### src/rtl/step_position_tracker.sv
// ---------------------------------------------------------------------------
// step_position_tracker
//
// Tracks a stepper motor's position by counting step pulses from the motor
// driver, and runs a homing sequence that zeroes the position when the
// debounced home switch closes. A driver fault or a homing timeout latches
// the block into FAULT until software clears it.
//
// Ports
//   clk_100MHz  in   system clock, rising edge
//   rst         in   synchronous active-high reset
//   mtr_step    in   step pulse (synchronous), one count per rising transition
//   mtr_dir     in   direction: 0 = increment, 1 = decrement (synchronous)
//   mtr_nhome   in   home switch, active-low, asynchronous
//   mtr_nflt    in   driver fault, active-low, asynchronous
//   home_req    in   single-cycle request to start a homing seek
//   clr_flt     in   single-cycle fault-clear request
//   pos         out  signed two's-complement step position (wraps)
//   homed       out  position is referenced to home
//   home_done   out  one-cycle pulse on homing success
//   flt         out  latched fault
//   home_to     out  latched homing timeout
//   state       out  FSM state: IDLE=0, SEEK=1, TRACK=2, FAULT=3
// ---------------------------------------------------------------------------
module step_position_tracker #(
   parameter int POS_W          = 24,
   parameter int DEBOUNCE       = 1000,
   parameter int HOME_MAX_STEPS = 200000
) (
   input  logic             clk_100MHz,
   input  logic             rst,
   input  logic             mtr_step,
   input  logic             mtr_dir,
   input  logic             mtr_nhome,
   input  logic             mtr_nflt,
   input  logic             home_req,
   input  logic             clr_flt,
   output logic [POS_W-1:0] pos,
   output logic             homed,
   output logic             home_done,
   output logic             flt,
   output logic             home_to,
   output logic [1:0]       state
);

   localparam int DB_W   = $clog2(DEBOUNCE + 1);
   localparam int SEEK_W = $clog2(HOME_MAX_STEPS + 1);

   localparam logic [DB_W-1:0]   DB_LAST   = DB_W'(DEBOUNCE - 1);
   localparam logic [DB_W-1:0]   DB_ONE    = DB_W'(1);
   localparam logic [SEEK_W-1:0] SEEK_MAX  = SEEK_W'(HOME_MAX_STEPS);
   localparam logic [SEEK_W-1:0] SEEK_ONE  = SEEK_W'(1);
   localparam logic [POS_W-1:0]  POS_ONE   = POS_W'(1);

   typedef enum logic [1:0] {
      IDLE  = 2'd0,
      SEEK  = 2'd1,
      TRACK = 2'd2,
      FAULT = 2'd3
   } state_t;

   state_t            state_r, state_next_s;

   logic              nhome_meta_r, nhome_sync_r;
   logic              nflt_meta_r,  nflt_sync_r;
   logic              step_prev_r;
   logic              step_edge_s;

   logic              home_db_r;
   logic [DB_W-1:0]   db_cnt_r, db_cnt_next_s;
   logic              db_toggle_s;
   logic              home_rise_s;

   logic [SEEK_W-1:0] seek_cnt_r, seek_cnt_next_s;
   logic [POS_W-1:0]  pos_r, pos_next_s;
   logic              homed_r, homed_next_s;
   logic              home_done_r, home_done_next_s;
   logic              flt_r, flt_next_s;
   logic              home_to_r, home_to_next_s;

   // Input synchronizers and step history.
   // The synchronizers reset to the inactive (high) level so a reset never
   // looks like a fault or a closed home switch. The step history keeps
   // sampling during reset, so a step held high across reset is not
   // counted as a new edge on the first cycle afterwards.
   always_ff @(posedge clk_100MHz) begin
      if (rst) begin
         nhome_meta_r <= 1'b1;
         nhome_sync_r <= 1'b1;
         nflt_meta_r  <= 1'b1;
         nflt_sync_r  <= 1'b1;
      end else begin
         nhome_meta_r <= mtr_nhome;
         nhome_sync_r <= nhome_meta_r;
         nflt_meta_r  <= mtr_nflt;
         nflt_sync_r  <= nflt_meta_r;
      end
      step_prev_r <= mtr_step;
   end

   assign step_edge_s = mtr_step & ~step_prev_r;

   // Home debounce: count consecutive samples that disagree with the
   // current debounced level; flip on the DEBOUNCE-th one.
   always_comb begin
      db_toggle_s   = 1'b0;
      db_cnt_next_s = '0;
      // home_db high means switch closed (nhome low), so equality of the
      // two signals means the sample disagrees with the debounced level.
      if (nhome_sync_r == home_db_r) begin
         if (db_cnt_r == DB_LAST) begin
            db_toggle_s   = 1'b1;
            db_cnt_next_s = '0;
         end else begin
            db_toggle_s   = 1'b0;
            db_cnt_next_s = db_cnt_r + DB_ONE;
         end
      end else begin
         db_toggle_s   = 1'b0;
         db_cnt_next_s = '0;
      end
   end

   assign home_rise_s = db_toggle_s & ~home_db_r;

   // Debounce state registers.
   always_ff @(posedge clk_100MHz) begin
      if (rst) begin
         home_db_r <= 1'b0;
         db_cnt_r  <= '0;
      end else begin
         home_db_r <= home_db_r ^ db_toggle_s;
         db_cnt_r  <= db_cnt_next_s;
      end
   end

   // Next-state and next-output logic for the tracker FSM.
   always_comb begin
      state_next_s     = state_r;
      pos_next_s       = pos_r;
      homed_next_s     = homed_r;
      home_done_next_s = 1'b0;
      flt_next_s       = flt_r;
      home_to_next_s   = home_to_r;
      seek_cnt_next_s  = seek_cnt_r;

      if (step_edge_s && (state_r != FAULT)) begin
         if (mtr_dir) begin
            pos_next_s = pos_r - POS_ONE;
         end else begin
            pos_next_s = pos_r + POS_ONE;
         end
      end else begin
         pos_next_s = pos_r;
      end

      if (!nflt_sync_r) begin
         // Driver fault overrides every other event.
         state_next_s = FAULT;
         flt_next_s   = 1'b1;
         homed_next_s = 1'b0;
      end else begin
         case (state_r)
            IDLE: begin
               if (home_req) begin
                  state_next_s    = SEEK;
                  homed_next_s    = 1'b0;
                  seek_cnt_next_s = '0;
               end else begin
                  state_next_s = IDLE;
               end
            end
            SEEK: begin
               if (step_edge_s && (seek_cnt_r < SEEK_MAX)) begin
                  seek_cnt_next_s = seek_cnt_r + SEEK_ONE;
               end else begin
                  seek_cnt_next_s = seek_cnt_r;
               end
               if (home_rise_s) begin
                  // Zeroing wins over a coincident step edge.
                  state_next_s     = TRACK;
                  pos_next_s       = '0;
                  homed_next_s     = 1'b1;
                  home_done_next_s = 1'b1;
               end else if (seek_cnt_r >= SEEK_MAX) begin
                  state_next_s   = FAULT;
                  flt_next_s     = 1'b1;
                  home_to_next_s = 1'b1;
               end else begin
                  state_next_s = SEEK;
               end
            end
            TRACK: begin
               if (home_req) begin
                  state_next_s    = SEEK;
                  homed_next_s    = 1'b0;
                  seek_cnt_next_s = '0;
               end else begin
                  state_next_s = TRACK;
               end
            end
            FAULT: begin
               if (clr_flt) begin
                  state_next_s   = IDLE;
                  flt_next_s     = 1'b0;
                  home_to_next_s = 1'b0;
               end else begin
                  state_next_s = FAULT;
               end
            end
            default: begin
               state_next_s = IDLE;
            end
         endcase
      end
   end

   // FSM state and registered outputs.
   always_ff @(posedge clk_100MHz) begin
      if (rst) begin
         state_r     <= IDLE;
         pos_r       <= '0;
         homed_r     <= 1'b0;
         home_done_r <= 1'b0;
         flt_r       <= 1'b0;
         home_to_r   <= 1'b0;
         seek_cnt_r  <= '0;
      end else begin
         state_r     <= state_next_s;
         pos_r       <= pos_next_s;
         homed_r     <= homed_next_s;
         home_done_r <= home_done_next_s;
         flt_r       <= flt_next_s;
         home_to_r   <= home_to_next_s;
         seek_cnt_r  <= seek_cnt_next_s;
      end
   end

   assign pos       = pos_r;
   assign homed     = homed_r;
   assign home_done = home_done_r;
   assign flt       = flt_r;
   assign home_to   = home_to_r;
   assign state     = state_r;

endmodule

### config.mk
export PLATFORM = ihp-sg13g2
export DESIGN_NAME = step_position_tracker
export DESIGN_NICKNAME = d
export VERILOG_FILES = /design/src/rtl/step_position_tracker.sv
export SDC_FILE = /design/constraint.sdc
export NUM_CORES = 1
export LEC_CHECK = 0
export BUFFER_PORTS_ARGS = -buffer_cell sg13g2_buf_2
export CAP_MARGIN = 40
export CORE_MARGIN = 22
export CORE_UTILIZATION = 60
export CTS_BUF_LIST = sg13g2_buf_4 sg13g2_buf_8 sg13g2_buf_16
export CTS_CLUSTER_SIZE = 4
export DETAILED_ROUTE_END_ITERATION = 10
export GPL_TIMING_DRIVEN = 0
export PLACE_DENSITY = 0.82
export SYNTH_ARGS = -nofsm -noshare
export SYNTH_HDL_FRONTEND = slang
export SYNTH_SLANG_ARGS = --single-unit
### constraint.sdc
create_clock -name clk_100MHz -period 1.9 [get_ports clk_100MHz]
set_clock_uncertainty 0.05 [all_clocks]
set_input_delay 0 -clock clk_100MHz [delete_from_list [all_inputs] [get_ports clk_100MHz]]
set_output_delay 0 -clock clk_100MHz [all_outputs]
set_load 0.02 [all_outputs]
### ihp-sg13g2_excerpts/config.mk
# Some lines of ihp-sg13g2/config.mk
# A value set with ?= is a default, which the design's own settings replace.
export DONT_USE_CELLS += \
sg13g2_lgcp_1 \
sg13g2_sighold \
sg13g2_slgcp_1 \
sg13g2_dfrbp_2
export MIN_ROUTING_LAYER    ?= Metal2
export MAX_ROUTING_LAYER    ?= Metal5
### ihp-sg13g2_excerpts/tech.lef
# Some lines of ihp-sg13g2/lef/sg13g2_tech.lef
LAYER Metal2
  TYPE ROUTING ;
  DIRECTION VERTICAL ;
  PITCH 0.48 ;
  WIDTH 0.20 ;
END Metal2
LAYER Metal3
  TYPE ROUTING ;
  DIRECTION HORIZONTAL ;
  PITCH 0.42 ;
  WIDTH 0.20 ;
END Metal3
LAYER Metal4
  TYPE ROUTING ;
  DIRECTION VERTICAL ;
  PITCH 0.48 ;
  WIDTH 0.20 ;
END Metal4
LAYER Metal5
  TYPE ROUTING ;
  DIRECTION HORIZONTAL ;
  PITCH 0.42 ;
  WIDTH 0.20 ;
END Metal5
# Some lines of ihp-sg13g2/lef/sg13g2_stdcell.lef
SITE CoreSite
  CLASS CORE ;
  SIZE 0.48 BY 3.78 ;
END CoreSite
### ihp-sg13g2_excerpts/setRC.tcl
# Some lines of ihp-sg13g2/setRC.tcl
# kohm/um and pF/um, for estimates until the routed wires are extracted.
set_layer_rc -layer Metal2 -resistance 2.53519E-03 -capacitance 1.69121E-04
set_layer_rc -layer Metal3 -resistance 1.54329E-03 -capacitance 1.82832E-04
set_layer_rc -layer Metal4 -resistance 6.31424E-04 -capacitance 1.66454E-04
set_layer_rc -layer Metal5 -resistance 6.84051E-04 -capacitance 8.57431E-05
set_wire_rc -signal -resistance 2.07259E-03 -capacitance 1.73072E-04
set_wire_rc -clock -resistance 2.48603E-03 -capacitance 1.44812E-04
### ihp-sg13g2_excerpts/cells.lib
/* Parts of the Liberty data used for synthesis and timing (excerpt, values as in the source). It
   holds, for a selection of cell families, the type with the most instances after synthesis of run
   1. It also covers part of the worst setup path after layout of run 1. Some of that path's arcs
   have their delay table, with only the index points near the path's slews and loads. Of an arc's
   conditions, only those that set its delay on the path are kept. Further tables are examples, with
   their first few index points only. Everything else is left out. */
/* ihp-sg13g2/lib/sg13g2_stdcell_typ_1p20V_25C.lib */
library (sg13g2_stdcell_typ_1p20V_25C) {
  delay_model : table_lookup;
  capacitive_load_unit (1,pf);
  leakage_power_unit : "1pW";
  time_unit : "1ns";
  voltage_unit : "1V";
  nom_temperature : 25;
  nom_voltage : 1.2;
  operating_conditions (sg13g2_stdcell_typ_1p20V_25C) {
    process : 1;
    temperature : 25;
    voltage : 1.2;
  }
  power_lut_template (POWER_7x7ds1) {
    variable_1 : input_transition_time;
    variable_2 : total_output_net_capacitance;
  }
  lu_table_template (TIMING_DELAY_7x7ds1) {
    variable_1 : input_net_transition;
    variable_2 : total_output_net_capacitance;
  }
  power_lut_template (passive_POWER_7x1ds1) {
    variable_1 : input_transition_time;
  }
  cell (sg13g2_a21o_1) {
    area : 12.7008;
    pin (X) {
      direction : "output";
      function : "((A1*A2)+B1)";
      timing () {
        related_pin : "A1";
        timing_sense : positive_unate;
        timing_type : combinational;
        when : "!B1";
        cell_rise (TIMING_DELAY_7x7ds1) {
          index_1 ("0.0966, 0.174, 0.3294");
          index_2 ("0.001, 0.0234");
          values ( \
            "0.116643, 0.187459", \
            "0.142067, 0.214006", \
            "0.179515, 0.252822" \
          );
        }
      }
    }
    pin (A1) {
      direction : "input";
      capacitance : 0.00271758;
    }
    pin (A2) {
      direction : "input";
      capacitance : 0.00280734;
    }
    pin (B1) {
      direction : "input";
      capacitance : 0.00263163;
    }
  }
  cell (sg13g2_a21oi_1) {
    area : 9.072;
    cell_leakage_power : 114.477;
    pin (Y) {
      direction : "output";
      function : "!((A1*A2)+B1)";
      timing () {
        related_pin : "B1";
        timing_sense : negative_unate;
        timing_type : combinational;
        when : "(A1 * !A2)";
        cell_fall (TIMING_DELAY_7x7ds1) {
          index_1 ("0.0966, 0.174");
          index_2 ("0.001, 0.0234");
          values ( \
            "0.0440485, 0.120523", \
            "0.0556424, 0.155019" \
          );
        }
      }
    }
    pin (A1) {
      direction : "input";
      capacitance : 0.00301392;
    }
    pin (A2) {
      direction : "input";
      capacitance : 0.00304949;
    }
    pin (B1) {
      direction : "input";
      capacitance : 0.00287829;
    }
  }
  cell (sg13g2_buf_1) {
    area : 7.2576;
    pin (X) {
      direction : "output";
      function : "A";
      timing () {
        related_pin : "A";
        timing_sense : positive_unate;
        timing_type : combinational;
        cell_rise (TIMING_DELAY_7x7ds1) {
          index_1 ("0.0186, 0.0966, 0.174");
          index_2 ("0.001, 0.0234, 0.039, 0.0648");
          values ( \
            "0.0497009, 0.115315, 0.158891, 0.230819", \
            "0.0829743, 0.149228, 0.192875, 0.26469", \
            "0.103788, 0.170779, 0.214343, 0.286279" \
          );
        }
      }
    }
    pin (A) {
      direction : "input";
      capacitance : 0.00226339;
    }
  }
  cell (sg13g2_buf_2) {
    area : 9.072;
    pin (X) {
      direction : "output";
      function : "A";
      timing () {
        related_pin : "A";
        timing_sense : positive_unate;
        timing_type : combinational;
        cell_rise (TIMING_DELAY_7x7ds1) {
          index_1 ("0.0186, 0.0966, 0.174");
          index_2 ("0.001, 0.0468");
          values ( \
            "0.0560683, 0.126202", \
            "0.0935084, 0.164723", \
            "0.117733, 0.190429" \
          );
        }
      }
    }
    pin (A) {
      direction : "input";
      capacitance : 0.00261926;
    }
  }
  cell (sg13g2_dfrbpq_1) {
    area : 48.9888;
    cell_leakage_power : 510.516;
    pin (Q) {
      direction : "output";
      function : "IQ";
      timing () {
        related_pin : "CLK";
        timing_sense : non_unate;
        timing_type : rising_edge;
        cell_rise (TIMING_DELAY_7x7ds1) {
          index_1 ("0.0186, 0.0966");
          index_2 ("0.001, 0.0234");
          values ( \
            "0.156312, 0.221556", \
            "0.193883, 0.259702" \
          );
        }
      }
    }
    pin (CLK) {
      direction : "input";
      capacitance : 0.00276968;
      internal_power () {
        rise_power (passive_POWER_7x1ds1) {
          index_1 ("0.0186, 0.0966");
          values ( \
            "0.0110468, 0.0106605" \
          );
        }
      }
    }
    pin (D) {
      direction : "input";
      capacitance : 0.00141962;
    }
    pin (RESET_B) {
      direction : "input";
      capacitance : 0.00508666;
    }
    ff (IQ,IQN) {
      clear : "RESET_B'";
      clocked_on : "CLK";
      next_state : "D";
    }
  }
  cell (sg13g2_mux2_1) {
    area : 18.144;
    cell_leakage_power : 246.339;
    pin (X) {
      direction : "output";
      function : "(!S*A0)+(S*A1)";
      timing () {
        related_pin : "S";
        timing_sense : negative_unate;
        timing_type : combinational;
        when : "(A0 * !A1)";
        cell_rise (TIMING_DELAY_7x7ds1) {
          index_1 ("0.0186, 0.0966");
          index_2 ("0.001, 0.0234");
          values ( \
            "0.115562, 0.184804", \
            "0.148863, 0.218209" \
          );
        }
      }
      internal_power () {
        related_pin : "S";
        rise_power (POWER_7x7ds1) {
          index_1 ("0.0186, 0.0966");
          index_2 ("0.001, 0.0234, 0.039");
          values ( \
            "0.00907677, 0.00945737, 0.00948487", \
            "0.00898543, 0.00934673, 0.00940513" \
          );
        }
      }
    }
    pin (A0) {
      direction : "input";
      capacitance : 0.00278055;
    }
    pin (A1) {
      direction : "input";
      capacitance : 0.00288461;
    }
    pin (S) {
      direction : "input";
      capacitance : 0.00505031;
    }
  }
  cell (sg13g2_nand3_1) {
    area : 9.072;
    cell_leakage_power : 87.1848;
    pin (Y) {
      direction : "output";
      function : "!(A*B*C)";
    }
    pin (A) {
      direction : "input";
      capacitance : 0.00287977;
    }
    pin (B) {
      direction : "input";
      capacitance : 0.00300949;
    }
    pin (C) {
      direction : "input";
      capacitance : 0.00297917;
    }
  }
  cell (sg13g2_nor2_1) {
    area : 7.2576;
    cell_leakage_power : 82.9235;
    pin (Y) {
      direction : "output";
      function : "!(A+B)";
    }
    pin (A) {
      direction : "input";
      capacitance : 0.00304068;
    }
    pin (B) {
      direction : "input";
      capacitance : 0.00291906;
    }
  }
}
### The excerpt's cells in the synthesized netlist of run 1

Cells by type
* dfrbpq_1: number 64, total area 3135.3 sq um
* nor2_1: number 55, total area 399.2 sq um
* mux2_1: number 32, total area 580.6 sq um
* nand3_1: number 23, total area 208.7 sq um
* a21oi_1: number 22, total area 199.6 sq um
* buf_2: number 17, total area 154.2 sq um
* buf_1: number 17, total area 123.4 sq um
* a21o_1: number 4, total area 50.8 sq um
* types not in the excerpt (26): number 243, total area 2481.7 sq um
* total: number 477, total area 7333.4 sq um

### Cell delays on the worst setup path of the routed design of run 1

Loads are pin plus wire capacitance. Wire resistance can move a delay away from a plain table lookup.

* kind: register to register
* clock arrival at the launching flip-flop: 0.4579 ns

Arc by arc
* dfrbpq_1: arc CLK->Q, edges rise->rise, input wire delay 0.0000 ns, input transition 0.0340 ns, fanout 2, output load 0.0074 pF, arc delay 0.1824 ns
* buf_2: arc A->X, edges rise->rise, input wire delay 0.0001 ns, input transition 0.0403 ns, fanout 2, output load 0.0072 pF, arc delay 0.0759 ns
* buf_1: arc A->X, edges rise->rise, input wire delay 0.0001 ns, input transition 0.0271 ns, fanout 8, output load 0.0370 pF, arc delay 0.1568 ns
* a21o_1: arc A1->X, edges rise->rise, input wire delay 0.0004 ns, input transition 0.1561 ns, fanout 1, output load 0.0067 pF, arc delay 0.1543 ns
* buf_2: arc A->X, edges rise->rise, input wire delay 0.0001 ns, input transition 0.0439 ns, fanout 7, output load 0.0420 pF, arc delay 0.1302 ns
* buf_1: arc A->X, edges rise->rise, input wire delay 0.0018 ns, input transition 0.0946 ns, fanout 3, output load 0.0149 pF, arc delay 0.1231 ns
* buf_1: arc A->X, edges rise->rise, input wire delay 0.0000 ns, input transition 0.0696 ns, fanout 8, output load 0.0386 pF, arc delay 0.1798 ns
* buf_2: arc A->X, edges rise->rise, input wire delay 0.0003 ns, input transition 0.1625 ns, fanout 3, output load 0.0179 pF, arc delay 0.1408 ns
* buf_1: arc A->X, edges rise->rise, input wire delay 0.0001 ns, input transition 0.0510 ns, fanout 8, output load 0.0360 pF, arc delay 0.1643 ns
* a21oi_1: arc B1->Y, edges rise->fall, input wire delay 0.0004 ns, input transition 0.1522 ns, fanout 1, output load 0.0122 pF, arc delay 0.0988 ns
* mux2_1: arc S->X, edges fall->rise, input wire delay 0.0002 ns, input transition 0.0895 ns, fanout 1, output load 0.0052 pF, arc delay 0.1588 ns

* arrival time: 2.0268 ns
* required time: 2.1813 ns
* setup slack: 0.1545 ns

==> flow_summary.json, run 1 <==
{
  "fillerInstances": 526,
  "core_mm2": 0.0121,
  "clkLatencyLatePin_ns": 0.46,
  "drive_above_1_share_pct": 13.2,
  "finalCriticalPeriod_ns": 1.75,
  "ys_warn_count": 1,
  "rows": 29,
  "cts_buffer_depth": 2,
  "r2r_cells": 10,
  "pre_cts_ws_ns": 0.0160,
  "tns_ns": 0,
  "portBuffers": 35,
  "drtIter0Drc": 272,
  "hold_end": "nflt_meta_r",
  "finalSetupViolations": 0,
  "die_area_mm2": 0.0239,
  "p_leak_nw": 243,
  "rrSetupSlack_ns": 0.15,
  "dp_hpwl_um": 11000,
  "ioPinCount": 38,
  "syn_inst": 477,
  "period_share_pct": 91.9,
  "wirelength_um": 14800,
  "drv_slew": 0,
  "worstHoldStart": "mtr_nflt",
  "worstSetupPathType": "reg -> reg",
  "stdcell_count": 629,
  "gp_congestion": 0.493,
  "clock-sinks": 64,
  "synth_commonest_cells": "dfrbpq_1, nor2_1, nor3_1, mux2_1",
  "dp.cells": 601,
  "vdd_drop_max_v": 0.00549,
  "grt_max_degree": 17,
  "postRouteAntennaNets": 0,
  "vias_per_cell": 6.16,
  "synth_top_area_share_pct": 42.8,
  "max_freq_ghz": 0.573,
  "worst_pin_slew_ns": 0.328,
  "fin_area_mm2": 0.00920,
  "min_path_cells": 3,
  "setup_slack_ns": 0.155,
  "cp_max_fo": 8,
  "n_antenna_cell": 0,
  "synth.cell_area_mm2": 0.00733,
  "num_vias": 3876,
  "synth_top_area_cell": "dfrbpq_1",
  "multi_input_area_mm2": 0.00369,
  "cp-start-kind": "flip-flop",
  "drv_fanout": 1,
  "area_growth_pct": 25.5,
  "yosysMostFrequentCell": "dfrbpq_1",
  "die_w_um": 155,
  "violations": "fanout limit",
  "fin_nets": 639,
  "start_util_pct": 60.6,
  "status": "finished with violations",
  "antenna_found_initial": 0,
  "r2r-start": "state[0]",
  "cts-root-buf": "buf_4",
  "cts.htree.levels": 4,
  "cp-end-kind": "flip-flop",
  "final-hold-violation-count": 0,
  "cts-buffers-inserted": 17,
  "ys_seq_area_share_pct": 42.8,
  "hold_class": "in -> reg",
  "grt_pass1_vias": 3813,
  "register_area_mm2": 0.00314,
  "grt_util_all_layers_pct": 8.70,
  "worstPathArrival_ns": 2.03,
  "die_h_um": 155,
  "ys.flop_type": "dfrbpq_1",
  "nWellTaps": 0,
  "dpl-instance-area_mm2": 0.00830,
  "maxSlewHeadroom_pct": 86.9,
  "grt_pass1_wl_um": 23800,
  "finalPower_mw": 4.04,
  "avgSynthCellArea_um2": 15.4,
  "rsz0062_at_grt": "false",
  "rr_endpoint": "pos[11]",
  "clkTransAtPathRegs_ns": 0.03,
  "grt-ovfl-total": 0,
  "cap_violations": 0,
  "yosys-top-cells-area": "dfrbpq_1, mux2_1, nor2_1",
  "firstDrtPassIters": 5,
  "crit_required_ns": 2.18,
  "ys_ff_latch": 64,
  "p_per_area_mw_per_mm2": 439,
  "drc": 0,
  "synth_cell_types": 34,
  "cts_tree": "built",
  "routedWlPerCell_um": 23.6
}
-- routing by layer --
metal | wire length (um) | global-route usage [%] | vias up
Metal1 | - | - | 1969
Metal2 | 8280 | 25.0 | 1724
Metal3 | 5720 | 11.3 | 181
Metal4 | 812 | 0.232 | 2
Metal5 | 15 | 0 | -
-- sequential cells by signal, summed over array words and instances, names as in the netlist, 2 cells and up --
| register | cells |
|---|---|
| db_cnt_r | 10 |
| state | 2 |
| seek_cnt_r | 18 |
| pos | 24 |
-- logic make-up after synthesis --
| kind of cell | after synthesis | synth area share, % |
|---|---|---|
| AND/OR/NAND/NOR | 250 | 32.0 |
| flip-flops | 64 | 42.8 |
| buffers and inverters | 61 | 6.78 |
| AO/OA/AOI/OAI | 51 | 6.92 |
| multiplexers | 32 | 7.92 |
| XOR/XNOR | 18 | 3.56 |
| other | 1 | 0.0990 |
-- area by class of cell --
class | instances | area share, %
Inverter | 22 | 1.30
Timing Repair Buffer | 72 | 7.28
Tie cell | 64 | 5.05
Clock buffer | 17 | 8.05
Buffer | 39 | 4.10
Multi-Input combinational cell | 351 | 40.1
Sequential cell | 64 | 34.1
-- power by group --
part	switching [mW]	internal, mW
logic	0.222	0.152
registers	0.0261	1.87
clock network	0.480	1.28
total	0.728	3.31
-- metrics by stage --
step	hold slack [ns]	util, %
6_report	0.0366	76.0
5_1_grt	0.0409	76.0
4_1_cts	0.0437	75.9
3_5_place_dp	0.0512	68.6
3_3_place_gp	0.0491	67.0
2_1_floorplan	-0.0178	-
-- what timing repair did --
item,in CTS,in global routing
cloned,0,0
hold buffers,9,0
hold endpoints to repair,21,0
pin swaps,1,2
gates resized for setup,0,1
endpoints found under the setup margin,15,19
setup buffers,0,2
-- placed cells by master (no fill, tap or decap), types with 3 or more instances in the layout --
master / netlist / routed
a21o_1: 4 / 4
a21oi_1: 22 / 22
a22oi_1: 11 / 11
and2_1: 19 / 19
and3_1: 5 / 5
and4_1: 5 / 5
buf_1: 17 / 44
buf_16: 0 / 16
buf_2: 17 / 53
buf_4: 2 / 3
buf_8: 3 / 3
dfrbpq_1: 64 / 64
dlygate4sd3_1: 0 / 9
inv_1: 22 / 22
mux2_1: 32 / 32
nand2_1: 23 / 23
nand2b_1: 10 / 10
nand3_1: 23 / 23
nand4_1: 16 / 16
nor2_1: 55 / 55
nor2b_1: 6 / 6
nor3_1: 41 / 41
nor3_2: 3 / 3
nor4_1: 23 / 23
nor4_2: 3 / 3
o21ai_1: 12 / 12
or2_1: 6 / 6
or3_1: 8 / 8
tiehi: 1 / 64
xnor2_1: 14 / 14
xor2_1: 4 / 4
-- worst max-delay path by stage --
| stage | from | end | slack [ns] | cells past startpoint |
|---|---|---|---|---|
| floorplan | pos[0] | pos[13] | 0.60 | 7 |
| global placement | db_cnt_r[0] | pos[0] | 0.46 | 7 |
| detailed placement | db_cnt_r[0] | pos[14] | 0.02 | 9 |
| CTS | db_cnt_r[0] | pos[3] | 0.02 | 9 |
| global route | state[0] | pos[3] | 0.0001 | 10 |
| finish | state[0] | pos[11] | 0.15 | 10 |
-- worst max-delay path, stage by stage, from the launching register on --
cell and delay [ns]:
dfrbpq_1 0.18, buf_2 0.08, buf_1 0.16, a21o_1 0.15, buf_2 0.13, buf_1 0.12
buf_1 0.18, buf_2 0.14, buf_1 0.16, a21oi_1 0.10, mux2_1 0.16
Power figures use the tool's default switching activity.
==> inputs of run 2 (changes only) <==
--- a/config.mk
+++ b/config.mk
@@ -13,6 +13,8 @@
 export CTS_CLUSTER_SIZE = 4
 export DETAILED_ROUTE_END_ITERATION = 10
 export GPL_TIMING_DRIVEN = 0
+export HOLD_SLACK_MARGIN = 0.02
+export MAX_ROUTING_LAYER = Metal4
 export PLACE_DENSITY = 0.82
 export SYNTH_ARGS = -nofsm -noshare
 export SYNTH_HDL_FRONTEND = slang
==> run 2 against run 1 <==
The flow still finishes with violations (fanout limit). First-iteration DRC count up 12%. Critical path depth unchanged. Clock power hardly changed. Register-to-register slack got worse by 0.02 ns. Final cell count unchanged. Die area unchanged. Count of clock-buffer cells in the layout is the same. Non-clock buffer count stayed put. Design area barely moved. Largest cell class unchanged.
==> flow_summary.json, run 2 (synthesis gave the netlist of run 1 again) <==
{
  "critPathBufInv": 7,
  "rsz0062_at_grt": "false",
  "path_common_cell": "buf_1",
  "die_h_um": 155,
  "drtIter0Drc": 305,
  "cts-root-buf": "buf_4",
  "portBuffers": 35,
  "drive_above_1_share_pct": 13.4,
  "period_share_pct": 92.9,
  "cts-buffers-inserted": 17,
  "vias_per_cell": 6.21,
  "grt_util_all_layers_pct": 12.1,
  "core_mm2": 0.0121,
  "clkTransAtPathRegs_ns": 0.03,
  "cts_tree": "built",
  "p_per_area_mw_per_mm2": 438,
  "crit_required_ns": 2.18,
  "num_vias": 3908,
  "cp-start-kind": "flip-flop",
  "area_growth_pct": 25.5,
  "cp_cell_sequence": "buf_2 > buf_1 > a21o_1 > buf_2 > buf_1 > buf_1 > buf_2 > buf_1 > a21oi_1 > mux2_1",
  "layout_common_cells": "dfrbpq_1, tiehi, nor2_1, buf_2, buf_1",
  "ioPinCount": 38,
  "worstSetupPathType": "reg -> reg",
  "tns_ns": 0,
  "die_w_um": 155,
  "hold_class": "in -> reg",
  "routedWlPerCell_um": 23.6,
  "final-hold-violation-count": 0,
  "final_util_pct": 76.1,
  "crit_family": "buffers and inverters",
  "fillerInstances": 526,
  "slowest_stage": "buf_1",
  "start_util_pct": 60.6,
  "p_leak_nw": 242,
  "maxSlewHeadroom_pct": 86.9,
  "fin_nets": 639,
  "cap_violations": 0,
  "postRouteAntennaNets": 0,
  "drc": 0,
  "grt_pass1_vias": 3839,
  "rows": 29,
  "cts.htree.levels": 4,
  "dpl-instance-area_mm2": 0.00830,
  "fin_area_mm2": 0.00920,
  "clkLatencyLatePin_ns": 0.46,
  "vdd_drop_max_v": 0.00548,
  "drv_slew": 0,
  "violations": "fanout limit",
  "grt_max_degree": 17,
  "worst_pin_slew_ns": 0.327,
  "max_freq_ghz": 0.567,
  "drv_fanout": 1,
  "grt_pass1_wl_um": 23800,
  "finalCriticalPeriod_ns": 1.76,
  "firstDrtPassIters": 4,
  "n_antenna_cell": 0,
  "cp_max_fo": 8,
  "grt-ovfl-total": 0,
  "nWellTaps": 0,
  "cts_buffer_depth": 2,
  "critPathMaxStageDelay_ns": 0.19,
  "dp_hpwl_um": 11000,
  "status": "finished with violations",
  "antenna_found_initial": 0,
  "die_area_mm2": 0.0239,
  "gp_congestion": 0.609,
  "worstPathArrival_ns": 2.05,
  "wirelength_um": 14800,
  "cp-end-kind": "flip-flop",
  "clock-sinks": 64,
  "finalSetupViolations": 0,
  "largest_reg_flops": 24
}
run 2: worst register-to-register path: cells and delay by family, from the launching register on:
kind / cells / stage delay (ns)
AO/OA/AOI/OAI: 2 / 0.25
buffers and inverters: 7 / 1.01
flip-flops: 1 / 0.18
multiplexers: 1 / 0.16
run 2: what timing repair did:
| item | CTS | global route |
|---|---|---|
| hold buffers | 9 | 0 |
| pin swaps | 1 | 2 |
| setup buffers | 0 | 2 |
| endpoints found under the setup margin | 15 | 19 |
| resized for setup | 0 | 2 |
| endpoints found under the hold margin | 29 | 0 |
run 2: stage by stage:
step | total power [mW] | hold WS [ns] | setup slack [ns] | std cells
3_5_place_dp | 2.27 | 0.0512 | 0.0160 | 601
3_3_place_gp | 2.24 | 0.0491 | 0.456 | 575
2_1_floorplan | 2.16 | -0.0178 | 0.603 | 540
6_report | 4.03 | 0.0351 | 0.135 | 629
5_1_grt | 4.17 | 0.0413 | 0.0262 | 629
4_1_cts | 4.06 | 0.0437 | 0.0244 | 627
run 2: layout make-up:
type                    instances  area (um^2)  share of cell area, %
tie cells                      64          464                   5.05
clock buffers                  17          740                   8.04
inverters                      22          120                   1.30
plain buffers                  39          377                   4.10
repair buffers                 72          670                   7.27
multi-input cells             351         3700                   40.2
flip-flops and latches         64         3140                   34.1
run 2: path summary, 6_finish.rpt:
kind / from / to / slack, ns / depth (start not counted)
worst max-delay path: state[0] / pos[11] / 0.14 / 10
worst min-delay path: mtr_nflt / nflt_meta_r / 0.04 / 3
worst max register to register: state[0] / pos[11] / 0.14 / 10
worst min register to register: nflt_meta_r / nflt_sync_r / 0.24 / 1
run 2: report_power, final:
group          internal (mW)  switching, mW
Combinational          0.153          0.222
Clock                   1.28          0.478
Sequential              1.87         0.0259
run 2: metal layers:
metal,global-route usage (%),routed length [um],up-vias
Metal1,-,-,1970
Metal2,24.9,8160,1750
Metal3,11.3,5750,188
Metal4,0.271,916,0
Metal5,-,0,-
